`src/rtl/led_pwm_pkg.sv`:
```
// rtl/led_pwm_pkg.sv - shared mode encodings for the LED PWM blinker
// Contents: mode_t enum (MODE_OFF, MODE_STEADY, MODE_BLINK, MODE_FADE),
//           the 2-bit mode field carried in the top bits of a write word.
package led_pwm_pkg;

   typedef enum logic [1:0] {
      MODE_OFF    = 2'b00,
      MODE_STEADY = 2'b01,
      MODE_BLINK  = 2'b10,
      MODE_FADE   = 2'b11
   } mode_t;

endpackage

```
`src/rtl/led_pwm_channel.sv`:
```
// rtl/led_pwm_channel.sv - one LED channel: duty shadow, mode, optional fade, compare
// Ports: clk, reset_n (sync, active low); wr/wdat write this channel's
//        {mode, duty}; pwmctr/wrap/tick/phase come from the shared timebase;
//        pwm is the registered LED drive.
// Fade level logic exists only when LED_PWM_BLINKER_FADE_EN is defined.
module led_pwm_channel
   import led_pwm_pkg::*;
#(
   parameter int PWM_BITS = 3
) (
   input  logic                clk,
   input  logic                reset_n,
   input  logic                wr,
   input  logic [PWM_BITS+1:0] wdat,
   input  logic [PWM_BITS-1:0] pwmctr,
   input  logic                wrap,
   input  logic                tick,
   input  logic                phase,
   output logic                pwm
);

   mode_t               mode;
   logic [PWM_BITS-1:0] shadow;
   logic [PWM_BITS-1:0] duty;
   logic [PWM_BITS-1:0] shadow_nxt;
   logic [PWM_BITS-1:0] eff_duty;
   logic                enable;

   // A write on the wrap cycle must reach the active register at that wrap,
   // so the active load looks through the shadow at the incoming value.
   assign shadow_nxt = wr ? wdat[PWM_BITS-1:0] : shadow;

   always_comb begin
      enable = 1'b0;
      case (mode)
         MODE_OFF:    enable = 1'b0;
         MODE_STEADY: enable = 1'b1;
         MODE_BLINK:  enable = phase;
         MODE_FADE:   enable = 1'b1;
         default:     enable = 1'b0;
      endcase
   end

`ifdef LED_PWM_BLINKER_FADE_EN
   logic [PWM_BITS-1:0] level;
   logic [PWM_BITS-1:0] level_nxt;
   logic [PWM_BITS-1:0] level_act;
   logic                down;
   logic                down_nxt;

   // Triangle 0 -> all-ones -> 0, one step per blink tick.
   always_comb begin
      level_nxt = level;
      down_nxt  = down;
      if (tick) begin
         if (!down) begin
            if (level == '1) begin
               down_nxt  = 1'b1;
               level_nxt = level - 1'b1;
            end else begin
               level_nxt = level + 1'b1;
            end
         end else begin
            if (level == '0) begin
               down_nxt  = 1'b0;
               level_nxt = level + 1'b1;
            end else begin
               level_nxt = level - 1'b1;
            end
         end
      end
   end

   // The compare uses a level frozen at the wrap so a period is never reshaped.
   always_ff @(posedge clk) begin
      if (!reset_n) begin
         level     <= '0;
         down      <= 1'b0;
         level_act <= '0;
      end else begin
         level <= level_nxt;
         down  <= down_nxt;
         if (wrap)
            level_act <= level_nxt;
      end
   end

   assign eff_duty = (mode == MODE_FADE && level_act < duty) ? level_act : duty;
`else
   logic unused_tick;
   assign unused_tick = tick;
   assign eff_duty    = duty;
`endif

   always_ff @(posedge clk) begin
      if (!reset_n) begin
         mode   <= MODE_OFF;
         shadow <= '0;
         duty   <= '0;
         pwm    <= 1'b0;
      end else begin
         if (wr) begin
            mode   <= mode_t'(wdat[PWM_BITS+1 -: 2]);
            shadow <= wdat[PWM_BITS-1:0];
         end
         if (wrap)
            duty <= shadow_nxt;
         pwm <= enable && (pwmctr < eff_duty);
      end
   end

endmodule

```
`src/rtl/led_pwm_blinker.sv`:
```
// rtl/led_pwm_blinker.sv - multi-channel LED PWM with blink, alive LED and optional fade
// Ports: i_clk; i_reset_n (sync, active low); i_stb/i_addr/i_dat write
//        {mode[1:0], duty} to one channel, acked by o_ack one clock later;
//        o_pwm per-channel registered drive; o_alive blink phase.
// Optional fade mode is built only with LED_PWM_BLINKER_FADE_EN defined.
module led_pwm_blinker
   import led_pwm_pkg::*;
#(
   parameter  int NCH           = 3,
   parameter  int PWM_BITS      = 3,
   parameter  int PRESCALE_BITS = 22,
   localparam int ADDR_BITS     = (NCH > 1) ? $clog2(NCH) : 1
) (
   input  logic                 i_clk,
   input  logic                 i_reset_n,
   input  logic                 i_stb,
   input  logic [ADDR_BITS-1:0] i_addr,
   input  logic [PWM_BITS+1:0]  i_dat,
   output logic                 o_ack,
   output logic [NCH-1:0]       o_pwm,
   output logic                 o_alive
);

   logic [PWM_BITS-1:0]      pwmctr;
   logic [PRESCALE_BITS-1:0] prescale;
   logic                     phase;
   logic                     ack;
   logic                     accept;
   logic                     wrap;
   logic                     tick;

   // While ack is high the strobe is ignored, so a held strobe acks every second clock.
   assign accept  = i_stb && !ack;
   assign wrap    = (pwmctr == '1);
   assign tick    = (prescale == '1);
   assign o_ack   = ack;
   assign o_alive = phase;

   always_ff @(posedge i_clk) begin
      if (!i_reset_n) begin
         pwmctr   <= '0;
         prescale <= '0;
         phase    <= 1'b0;
         ack      <= 1'b0;
      end else begin
         pwmctr   <= pwmctr + 1'b1;
         prescale <= prescale + 1'b1;
         if (tick)
            phase <= ~phase;
         ack <= accept;
      end
   end

   // Out-of-range addresses match no channel: acked, nothing written.
   for (genvar c = 0; c < NCH; c++) begin : g_ch
      led_pwm_channel #(
         .PWM_BITS(PWM_BITS)
      ) u_ch (
         .clk     (i_clk),
         .reset_n (i_reset_n),
         .wr      (accept && (i_addr == ADDR_BITS'(c))),
         .wdat    (i_dat),
         .pwmctr  (pwmctr),
         .wrap    (wrap),
         .tick    (tick),
         .phase   (phase),
         .pwm     (o_pwm[c])
      );
   end

endmodule
```
`config.mk`:
```
export PLATFORM = ihp-sg13g2
export DESIGN_NAME = led_pwm_blinker
export DESIGN_NICKNAME = d
export VERILOG_FILES = /design/src/rtl/led_pwm_pkg.sv /design/src/rtl/led_pwm_channel.sv /design/src/rtl/led_pwm_blinker.sv
export SDC_FILE = /design/constraint.sdc
export NUM_CORES = 1
export LEC_CHECK = 0
export BUFFER_PORTS_ARGS = -buffer_cell sg13g2_buf_2
export CORE_ASPECT_RATIO = 0.75
export CORE_MARGIN = 22
export CORE_UTILIZATION = 40
export DETAILED_ROUTE_END_ITERATION = 12
export PLACE_DENSITY = 0.65
export SETUP_SLACK_MARGIN = 0.15
export SLEW_MARGIN = 20
export SYNTH_ARGS = -nofsm -noshare
export SYNTH_HDL_FRONTEND = slang
export SYNTH_SLANG_ARGS = --single-unit
```
`constraint.sdc`:
```
create_clock -name i_clk -period 1.4 [get_ports i_clk]
set_input_delay 0.28 -clock i_clk [delete_from_list [all_inputs] [get_ports i_clk]]
set_output_delay 0.28 -clock i_clk [all_outputs]
set_load 0.01 [all_outputs]
```
== Word level (Yosys, flattened, before mapping) ==
Index checks and enable logic that the tools add are counted.

* Add/subtract/negate cells: 2
* Order comparisons: 3
* Equal/unequal tests: 13
* Mux-type cells: 6
* Bitwise logic cells: 1
* Reductions and logical operators: 15

{| class="wikitable"
|+ Operators with widths
! cell !! number
|-
| 22-bit by 1-bit adder with 22-bit output, second input constant || 1
|-
| 22-bit equality test, second input constant || 1
|-
| 2-bit equality test, second input constant || 7
|-
| 3-bit less-than comparator || 3
|-
| 3-bit two-way mux || 3
|-
| 1-bit one-hot mux with 3 select lines || 3
|-
| 2-bit by 1-bit equality test with 1-bit output, second input constant || 4
|-
| 2-bit logical NOT || 4
|-
| 1-bit logical AND || 7
|-
| 2-bit OR reduction || 3
|-
| 3-bit by 1-bit adder with 3-bit output, second input constant || 1
|-
| 3-bit equality test, second input constant || 1
|-
| 1-bit logical NOT || 1
|-
| 1-bit inverter || 1
|}

* Flip-flop bits (word level): 54
* Output and inout bits: 5
* Logic and storage cells: 56

== Logic depth before layout (Yosys ltp) ==
Gate-level depths: netlist (run 1).

* Depth in word-level cells: 4
* Gate-level depth with buffers: 6
* Depth with buffers taken out: 4

== Hierarchy ==
A second synthesis (run 1) with hierarchy kept.

* Cells, all modules: 239
* Area total of the unflattened synthesis: 4664.8 um^2

{| class="wikitable"
|+ By module, submodules not included
! module !! times used !! cells each !! area an instance (um^2) !! seq. area each (um^2)
|-
| led_pwm_blinker || 1 || 134 || 2400.5 || 1322.7
|-
| led_pwm_channel || 3 || 35 || 754.8 || 440.9
|}

== Worst setup path after synthesis (run 1) ==
OpenSTA, ideal clock, no wires.

* Path kind: in2reg
* From: in i_stb
* To: reg g_ch[0].u_ch.duty[2]
* Setup time: 0.124 ns
* Arrival: 0.881 ns
* Setup slack: 0.396 ns
* Cell stages on the path: 4
* Cell sequence: nand2b_1 -> nor3_2 -> mux2_1 -> a21oi_1

* Cells in the longest elaborated chain, start to end: 3

{| class="wikitable"
|+ RTL lines
! what !! RTL line !! RTL
|-
| start, declared || led_pwm_blinker.sv:16 || <nowiki>input logic i_stb,</nowiki>
|-
| 1-bit logical AND || led_pwm_blinker.sv:33 || <nowiki>assign accept = i_stb && !ack;</nowiki>
|-
| 1-bit logical AND || led_pwm_blinker.sv:61 || <nowiki>.wr (accept && (i_addr == ADDR_BITS'(c))),</nowiki>
|-
| 3-bit two-way mux || n/a ||
|-
| end signal, assigned || led_pwm_channel.sv:107 || <nowiki>duty <= shadow_nxt;</nowiki>
|-
| end, declared || led_pwm_channel.sv:24 || <nowiki>logic [PWM_BITS-1:0] duty;</nowiki>
|}

No other way between the ends.
A chain may end at the register's enable or synchronous reset.

== Worst setup path in the final report (run 1) ==
* From: reg prescale[12]
* To: reg phase, in the netlist o_alive

* Cells in the longest elaborated chain, start to end: 1

{| class="wikitable"
|+ RTL lines
! what !! RTL line !! RTL
|-
| start, declared || led_pwm_blinker.sv:25 || <nowiki>logic [PRESCALE_BITS-1:0] prescale;</nowiki>
|-
| start signal, assigned || led_pwm_blinker.sv:47 || <nowiki>prescale <= prescale + 1'b1;</nowiki>
|-
| 22-bit equality test || led_pwm_blinker.sv:35 || <nowiki>assign tick = (prescale == '1);</nowiki>
|-
| end signal, assigned || led_pwm_blinker.sv:49 || <nowiki>phase <= ~phase;</nowiki>
|-
| end, declared || led_pwm_blinker.sv:26 || <nowiki>logic phase;</nowiki>
|}

No other way between the ends.

==> results of run 1 <==
[through the flow]
step | area, sq um | power (mW)
floorplan | 5170 | 2.23
global placement | 5270 | 2.27
detailed placement | 5270 | 2.27
CTS | 5410 | 2.84
global route | 5430 | 2.90
finish | 5430 | 2.81
[registers in the layout, indices dropped and copies added, names as in the netlist]
register          cells
prescale             22
g_ch.u_ch.duty        9
g_ch.u_ch.shadow      9
g_ch.u_ch.mode        6
g_ch.u_ch.pwm         3
pwmctr                3
o_ack                 1
o_alive               1
[where the power goes]
group / internal [mW] / total [mW] / switching (mW)
clock: 0.241 / 0.568 / 0.326
combinational: 0.0394 / 0.110 / 0.0710
sequential: 2.11 / 2.13 / 0.0160
[kinds of logic after synthesis]
group / synth area share
AOI/OAI and AO/OA: 0.121
xor gates and xnor gates: 0.0364
buffers and inverters: 0.0573
DFF: 0.553
muxes: 0.0228
other: 0.00152
and+or+nand+nor: 0.208
[final cells by class]
type | instances | area share
Sequential cell | 54 | 0.488
Multi-Input combinational cell | 186 | 0.343
Tie cell | 54 | 0.0722
Timing Repair Buffer | 30 | 0.0452
Inverter | 26 | 0.0261
Clock buffer | 9 | 0.0241
Clock inverter | 2 | 0.00201
[worst max-delay path by stage]
stage | startpoint | end | slack [ps]
floorplan | i_stb | g_ch[0].u_ch.duty[2]$_SDFFE_PN0P_ | 400
global placement | i_stb | g_ch[0].u_ch.duty[2]$_SDFFE_PN0P_ | 210
detailed placement | i_stb | g_ch[0].u_ch.duty[1]$_SDFFE_PN0P_ | 190
CTS | prescale[3]$_SDFF_PN0_ | prescale[10]$_SDFF_PN0_ | 210
global route | prescale[3]$_SDFF_PN0_ | prescale[10]$_SDFF_PN0_ | 140
finish | prescale[12]$_SDFF_PN0_ | o_alive$_SDFFE_PN0P_ | 250
[worst register-to-register path: stages (launching register included)]
cell      delay, ps
dfrbpq_1        250
and4_1          260
nand4_1         250
or3_1           200
a21oi_1          70
[per-layer routing]
| layer | wire (um) | part of all wire |
|---|---|---|
| Metal5 | 1 | 0.00014 |
| Metal3 | 3850 | 0.54 |
| Metal2 | 3300 | 0.46 |
| Metal4 | 33 | 0.0046 |
[synthesized netlist by cell type, types with 7 or more instances]
master	number
a21oi_1	33
buf_1	8
dfrbpq_1	54
inv_1	26
nand2_1	18
nand2b_1	9
nand3_1	9
nand4_1	9
nor2_1	25
nor3_1	7
o21ai_1	26
xnor2_1	8
[timing repair]
item	CTS	global route
setup endpoints to repair	0	6
gates resized for setup	0	2
setup buffers	0	1
==> reports/qor.csv, run 1 <==
metric,value,unit
post_route_cells_drive_above_1_share,0.0803,
most-common-layout-cells,"dfrbpq_1, tiehi, a21oi_1",
core_area,11400,sq um
die_area,23600,sq um
clock_skew,5.87,ps
first_iter_violations,144,
io_buffer_count,14,
setup_tns_after_final_layout,0,ps
wire_per_inst,19.9,um
max-cap-violations,0,
sequential_cell_area,2650,sq um
seq_area_frac_synth,0.553,
grt_use_total,0.0439,
areaGrowthSynthToFinish,13.4,%
setup_ws,253,ps
std_cell_rows,24,
synth_cell_types,28,
fmax,872,MHz
unrepaired_setup_endpoints_after_global_routing,yes,
netlist_area,4780,sq um
preCtsSetupSlack,190,ps
min_path_cells,3,
floorplan.initialDensity,0.419,
globalRoutemetal4Util,0,
grt-busiest-layer,Metal2,
cts.clk_slew.worst_paths,50,ps
syn_avg_cell_area,17.0,sq um
power_density,518,nW/um^2
ys_dominant_reg_cell,dfrbpq_1,
global_route_wire_length_before_repair,11.8,mm
num_clock_sinks,54,
worstHoldStart,i_dat[4],
stdcell_count,361,
yosys_register_bits,54,
reg2reg_to,o_alive$_SDFFE_PN0P_,
path_class,flop to flop,
slew_viol_final,0,
globalRoutemetal3Util,0.0845,
fin_util,0.476,
cts_tree,built,
slew_headroom,0.891,
fin_worst_hold_slack,248,ps
buffer_type_at_the_clock_tree_root,buf_4,
grt.metal2_usage,0.0912,
well_tap_count,0,
critical_path.cell_chain,"and4_1, nand4_1, or3_1, a21oi_1",
worst-slew-pin-transition,273,ps
drcViolationCount,0,
cts-hold-fix-buffers,0,
worstPathMaxFanout,8,
worst_path_max_delay_cell,and4_1,
grt_max_degree,9,
synthTopCellsByArea,"dfrbpq_1, a21oi_1, o21ai_1",
clock_path_buffers,2,
dpl.hpwl,5.50,mm
crit_required,1520,ps
crit_path_max_incr_delay,260,ps
detail_route.vias_per_cell,5.47,
die-height,139,um
timing.critical_path.buf_inv,0,
worst_ep_arrival_time,1260,ps
type_of_the_tightest_min_delay_check,input port to flop,
gr-total-overflow,0,
synth_largest_type_area_fraction,0.553,
final.min_clock_period,1150,ps
wirelength,7.19,mm
die_w,170,um
vias,1974,
place.gp.congestion,0.473,
setup_viol,0,
setup.reg_to_reg.worst_slack,250,ps
power.static_leakage,389,nW
number_of_antenna_violations_at_the_first_check_in_global_routing,0,
synth_area_leader_cell,dfrbpq_1,
fin_nets,371,
number_of_instances_in_the_synthesized_netlist,282,
crit-reg2reg-launch,prescale[12]$_SDFF_PN0_,
cts_buffers,9,
via_count_of_the_first_global_routing_pass,2046,
nFillCells,685,
final_antenna_net_count,0,
placedCellCount,349,
critical_path_cell_count,4,
worst_skew_pair.late_latency,240,ps
multiInputGateArea,1860,sq um
finalCritPeriodShare,0.819,
yosysWarningCount,1,
outcome,"finished, final reports clean",
irDropWorstVdd,4.81,mV
ff2ff_path_depth,4,
firstDrtPassIters,4,
antenna_cells,0,
hold_viol,0,
num_io_pins,15,
critical_path.endpoint_type,flop,
worst_path_dominant_cell_family,simple AND/OR/NAND/NOR gates,
timing.critical_path.from_type,flop,
hold_end,g_ch[2].u_ch.mode[1]$_SDFFE_PN0P_,
drv_fanout,0,
cts_max_level,3,
(Power assumes the default switching activity.)
==> run 2: changes to the inputs <==
Settings changed: ABC_AREA set to 1.
Clock period 1.4 ns to 1.1 ns, I/O delays scaled along.
==> run 2 against run 1 <==
Net effect: the flow now finishes with violations (negative setup slack); sequential power is 28% higher; cell count is 11% higher; utilization is 7.4 points higher; power is 30% higher; largest power group unchanged; synthesized area is 9.4% lower; global-route usage is 0.093 points higher; clock power is 36% higher; critical path type unchanged; via count is 4.2% lower; critical endpoint unchanged; routed wire length is 2.9% lower.
==> reports/qor.csv, run 2 <==
metric,value,unit
synth_largest_type_area_fraction,0.610,
cts_max_level,3,
detailed_place.area,5150,sq um
path_class,flop to flop,
floorplan.initialDensity,0.416,
die-height,134,um
drcViolationCount,0,
first_iter_violations,79,
wire_per_inst,17.4,um
wirelength,6.97,mm
worst_path_dominant_cell_family,simple AND/OR/NAND/NOR gates,
metal2Wirelength,3.68,mm
worst_skew_pair.late_latency,240,ps
timing.critical_path.from_type,flop,
worstPathMaxFanout,4,
synth_cell_types,20,
unrepaired_setup_endpoints_after_global_routing,yes,
post_route_cells_drive_above_1_share,0.229,
irDropWorstVdd,7.88,mV
most-common-layout-cells,"buf_1, tiehi, inv_1, dfrbpq_1, nor2_1",
worst_ep_arrival_time,1690,ps
power_density,637,nW/um^2
num_clock_sinks,54,
outcome,finished with violations,
seq_area_frac_synth,0.610,
syn_avg_cell_area,16.5,sq um
critical_path.endpoint_type,flop,
placedCellCount,366,
top_regs,"prescale (22), g_ch.u_ch.duty (9), g_ch.u_ch.shadow (9)",
final_antenna_net_count,0,
worst_path_most_repeated_cell,nor3_2,
layout.cell_area.non_filler,5740,sq um
synth_area_leader_cell,dfrbpq_1,
cts.clk_slew.worst_paths,50,ps
yosys_register_bits,54,
violations,negative setup slack,
largest-register,prescale,
num_io_pins,15,
preCtsSetupSlack,-480,ps
yosysMostFrequentCell,inv_1,
stdcell_count,401,
fin_nets,407,
clock_path_buffers,2,
cts_buffers,9,
fmax,636,MHz
number_of_instances_in_the_synthesized_netlist,263,
die_area,22000,sq um
synthTopCellsByArea,"dfrbpq_1, inv_1, nor2_1",
worst-slew-pin-transition,186,ps
power.static_leakage,316,nW
cts-hold-fix-buffers,0,
well_tap_count,0,
core_area,10400,sq um
yosysWarningCount,1,
dpl.hpwl,5.04,mm
clock_skew,5.91,ps
drv_fanout,0,
via_count_of_the_first_global_routing_pass,1995,
global_route_wire_length_before_repair,11.0,mm
worst_path_max_delay_cell,dfrbpq_2,
cts_tree,built,
crit_required,1220,ps
setup_viol,15,
netlist_area,4340,sq um
grt_max_degree,9,
gr-total-overflow,0,
final.min_clock_period,1570,ps
fin_util,0.550,
setup.reg_to_reg.worst_slack,-470,ps
dr_wl_metal3,3.21,mm
crit_path_max_incr_delay,220,ps
io_buffer_count,14,
number_of_antenna_violations_at_the_first_check_in_global_routing,0,
vias,1892,
finalCritPeriodShare,1.43,
firstDrtPassIters,4,
timing.critical_path.buf_inv,2,
detail_route.vias_per_cell,4.72,
routed-wl-metal4,82,um
grt_use_total,0.0448,
setup_ws,-472,ps
slew_headroom,0.926,
place.gp.congestion,0.500,
type_of_the_tightest_min_delay_check,input port to flop,
max-cap-violations,0,
yosys-top-cells-count,"inv_1, dfrbpq_1, nor2_1, a21oi_1, nor3_1",
std_cell_rows,23,
buffer_type_at_the_clock_tree_root,buf_4,
areaGrowthSynthToFinish,32.3,%
antenna_cells,0,
slew_viol_final,0,
die_w,164,um
max_reg_flops,22,
setup_tns_after_final_layout,-4680,ps
hold_viol,0,
critical_path.cell_chain,"inv_8, nor3_2, nand4_1, nor3_2, nand4_1, nor3_2, nand4_1, buf_2, nor3_2, nand2_2, nand2b_2, nor2b_2",
ys_dominant_reg_cell,dfrbpq_1,
run 2: changes by cell type in the layout (fill, tap and decap cells not counted), moves of 8 or more:
cell,change
buf_1,+39
o21ai_1,-8
nand2_2,+12
nor3_2,+10
xnor2_1,-8
a21oi_1,-13
nor3_1,+9
inv_1,+22
nand2b_1,-9
nor2_2,+12
nand2_1,-13
buf_8,+8
run 2: layer usage:
| layer | GRT usage | share of wire | vias to the layer above |
|---|---|---|---|
| Metal2 | 0.106 | 0.53 | 767 |
| Metal4 | 0 | 0.012 | 0 |
| Metal3 | 0.0766 | 0.46 | 22 |
| Metal5 | 0 | 0 | - |
| Metal1 | - | - | 1103 |
run 2: cell type report:
type / instances / area, sq um
Clock buffer: 13 / 160
Clock inverter: 2 / 10.9
Fill cell: 600 / 4700
Inverter: 56 / 337
Multi-Input combinational cell: 144 / 1450
Sequential cell: 54 / 2650
Tie cell: 54 / 392
Timing Repair Buffer: 78 / 733
run 2: stage by stage:
stage	hold slack (ps)	total power, mW
floorplan	247	2.84
global placement	278	2.89
detailed placement	278	2.89
CTS	185	3.66
global route	182	3.77
finish	198	3.65
run 2: kinds of logic after synthesis:
kind of cell / count (synthesis) / share of synthesized area
AND/OR/NAND/NOR: 93 / 0.188
flip-flops: 54 / 0.610
AO/OA/AOI/OAI: 51 / 0.113
other: 1 / 0.00167
buffers and inverters: 64 / 0.0866
run 2: timing repair:
item | in CTS | in global routing
setup buffers | 14 | 6
gates resized for setup | 20 | 30
endpoints found under the setup margin | 28 | 35
pin swaps | 11 | 14
run 2: power by group:
part	total [mW]	internal, mW	switching, mW
logic	0.163	0.0591	0.104
registers	2.72	2.70	0.0146
clock network	0.774	0.348	0.426
total	3.65	3.11	0.544
run 2: worst paths after layout:
path / depth (start not counted) / to / start
hold / removal: 3 / g_ch[0].u_ch.duty[1]$_SDFFE_PN0P_ / i_reset_n
hold reg to reg: 2 / g_ch[2].u_ch.mode[1]$_SDFFE_PN0P_ / g_ch[2].u_ch.mode[1]$_SDFFE_PN0P_
setup reg to reg: 12 / o_alive$_SDFFE_PN0P_ / prescale[2]$_SDFF_PN0_
setup / recovery: 12 / o_alive$_SDFFE_PN0P_ / prescale[2]$_SDFF_PN0_
run 2: worst min-delay path, cell delays in order:
cell	delay (ps)
buf_2	90
o21ai_1	60
a21oi_1	30
==> run 3: changes to the inputs <==
Settings changed: CTS_BUF_LIST set to sg13g2_buf_16, GPL_TIMING_DRIVEN set to 0.
Clock period 1.1 ns to 1.8 ns, I/O delays scaled along.
==> run 3 against run 2 <==
Net effect: the flow now finishes without violations; routed wire length is 6.4% lower; die area stayed put; sequential power is 39% lower.
==> reports/qor.csv, run 3 (synthesis results as in run 2) <==
metric,value,unit
place.gp.congestion,0.487,
top_regs,"prescale (22), g_ch.u_ch.duty (9), g_ch.u_ch.shadow (9)",
power_density,515,nW/um^2
worst_path_max_delay_cell,nor3_2,
outcome,"finished, final reports clean",
setup_tns_after_final_layout,0,ps
slew_viol_final,0,
hold_viol,0,
finalCritPeriodShare,0.909,
worst_skew_pair.late_latency,170,ps
cts_tree,built,
largest-register,prescale,
cts_buffers,9,
irDropWorstVdd,4.84,mV
hold_end,g_ch[1].u_ch.mode[1]$_SDFFE_PN0P_,
wire_per_inst,17.8,um
type_of_the_tightest_min_delay_check,flop to flop,
setup.reg_to_reg.worst_slack,160,ps
clock_path_buffers,2,
worst_path_most_repeated_cell,nor3_2,
drv_fanout,0,
ff2ff_path_depth,11,
metal2Wirelength,3.22,mm
worst-slew-pin-transition,200,ps
die_w,164,um
gr-total-overflow,0,
worstPathMaxFanout,4,
io_buffer_count,14,
detailed_place.area,4910,sq um
cts.clk_slew.worst_paths,20,ps
drcViolationCount,0,
firstDrtPassIters,4,
max-cap-violations,0,
min_path_cells,2,
worst_path_dominant_cell_family,simple AND/OR/NAND/NOR gates,
fmax,611,MHz
wirelength,6.53,mm
well_tap_count,0,
cts_max_level,3,
num_io_pins,15,
max_reg_flops,22,
core_area,10400,sq um
critical_path_cell_count,11,
first_iter_violations,49,
setup_viol,0,
routed-wl-metal4,28,um
areaGrowthSynthToFinish,26.1,%
worst_ep_arrival_time,1680,ps
antenna_cells,0,
dpl.hpwl,4.89,mm
crit_path_max_incr_delay,220,ps
slew_headroom,0.920,
timing.critical_path.buf_inv,0,
dr_wl_metal3,3.28,mm
post_route_cells_drive_above_1_share,0.120,
crit_required,1840,ps
grt_use_total,0.0439,
timing.critical_path.from_type,flop,
final_antenna_net_count,0,
buffer_type_at_the_clock_tree_root,buf_16,
vias,1788,
fin_nets,376,
final.min_clock_period,1640,ps
report.power.total,2.82,mW
worstHoldStart,g_ch[1].u_ch.mode[1]$_SDFFE_PN0P_,
grt_max_degree,9,
globalRoutemetal4Util,0,
critical_path.cell_chain,"nand2_2, nor3_2, nand4_1, nor3_2, nand4_1, nor3_2, nand4_1, nor3_2, nand2_2, nand2b_2, nor2b_2",
path_class,flop to flop,
reg2reg_to,o_alive$_SDFFE_PN0P_,
die_area,22000,sq um
crit-reg2reg-launch,prescale[1]$_SDFF_PN0_,
critical_path.endpoint_type,flop,
std_cell_rows,23,
num_clock_sinks,54,
power.static_leakage,336,nW
detail_route.vias_per_cell,4.89,
most-common-layout-cells,"inv_1, tiehi, dfrbpq_1",
layout.cell_area.non_filler,5470,sq um
clock_skew,10.3,ps
unrepaired_setup_endpoints_after_global_routing,yes,
floorplan.initialDensity,0.416,
global_route_wire_length_before_repair,10.5,mm
number_of_antenna_violations_at_the_first_check_in_global_routing,0,
grt.metal2_usage,0.0946,
via_count_of_the_first_global_routing_pass,1850,
die-height,134,um
globalRoutemetal3Util,0.0820,
grt-busiest-layer,Metal2,
-- run 3: how the worst max path moves through the flow --
stage | from | to | slack, ps
floorplan | prescale[2]$_SDFF_PN0_ | o_alive$_SDFFE_PN0P_ | 130
global placement | prescale[2]$_SDFF_PN0_ | o_alive$_SDFFE_PN0P_ | -140
detailed placement | prescale[2]$_SDFF_PN0_ | o_alive$_SDFFE_PN0P_ | -180
CTS | prescale[0]$_SDFF_PN0_ | prescale[20]$_SDFF_PN0_ | 60
global route | prescale[1]$_SDFF_PN0_ | o_alive$_SDFFE_PN0P_ | -40
finish | prescale[1]$_SDFF_PN0_ | o_alive$_SDFFE_PN0P_ | 160
-- run 3: final cells by class --
type | count | area, sq um
clock inverter | 2 | 10.9
fill | 587 | 4960
sequential | 54 | 2650
timing repair buffer | 39 | 310
tie | 54 | 392
buffer | 8 | 58.1
inverter | 56 | 323
multi-input combinational | 144 | 1320
clock buffer | 9 | 408
-- run 3: worst register-to-register path, delay by kind of cell (launching register included) --
kind | cells | stage delay [ps]
AND/OR/NAND/NOR | 11 | 1340
flip-flops | 1 | 180
-- run 3: power by group --
part           internal [mW]  switching (mW)
clock                  0.729           0.331
combinational         0.0262          0.0596
sequential              1.66         0.00856
total                   2.42           0.400
-- run 3: per-stage QoR --
step | instances | util | hold WS (ps) | worst slack (ps)
2_1_floorplan | 316 | - | 258 | 130
3_3_place_gp | 330 | 0.465 | 274 | -140
3_5_place_dp | 339 | 0.471 | 280 | -185
4_1_cts | 362 | 0.521 | 286 | 56.7
5_1_grt | 366 | 0.524 | 294 | -42.1
6_report | 366 | 0.524 | 286 | 165
-- run 3: repair_timing --
action                                  4_1_cts  5_1_grt
endpoints found under the setup margin        7        8
pin swaps                                     8       10
gates resized for setup                       3        5
setup buffers                                12        4
hold buffers                                  0        0
-- run 3: metal layers --
metal,up-vias,part of all wire
Metal5,-,0.00015
Metal4,2,0.0043
Metal3,13,0.50
Metal2,734,0.49
Metal1,1039,-
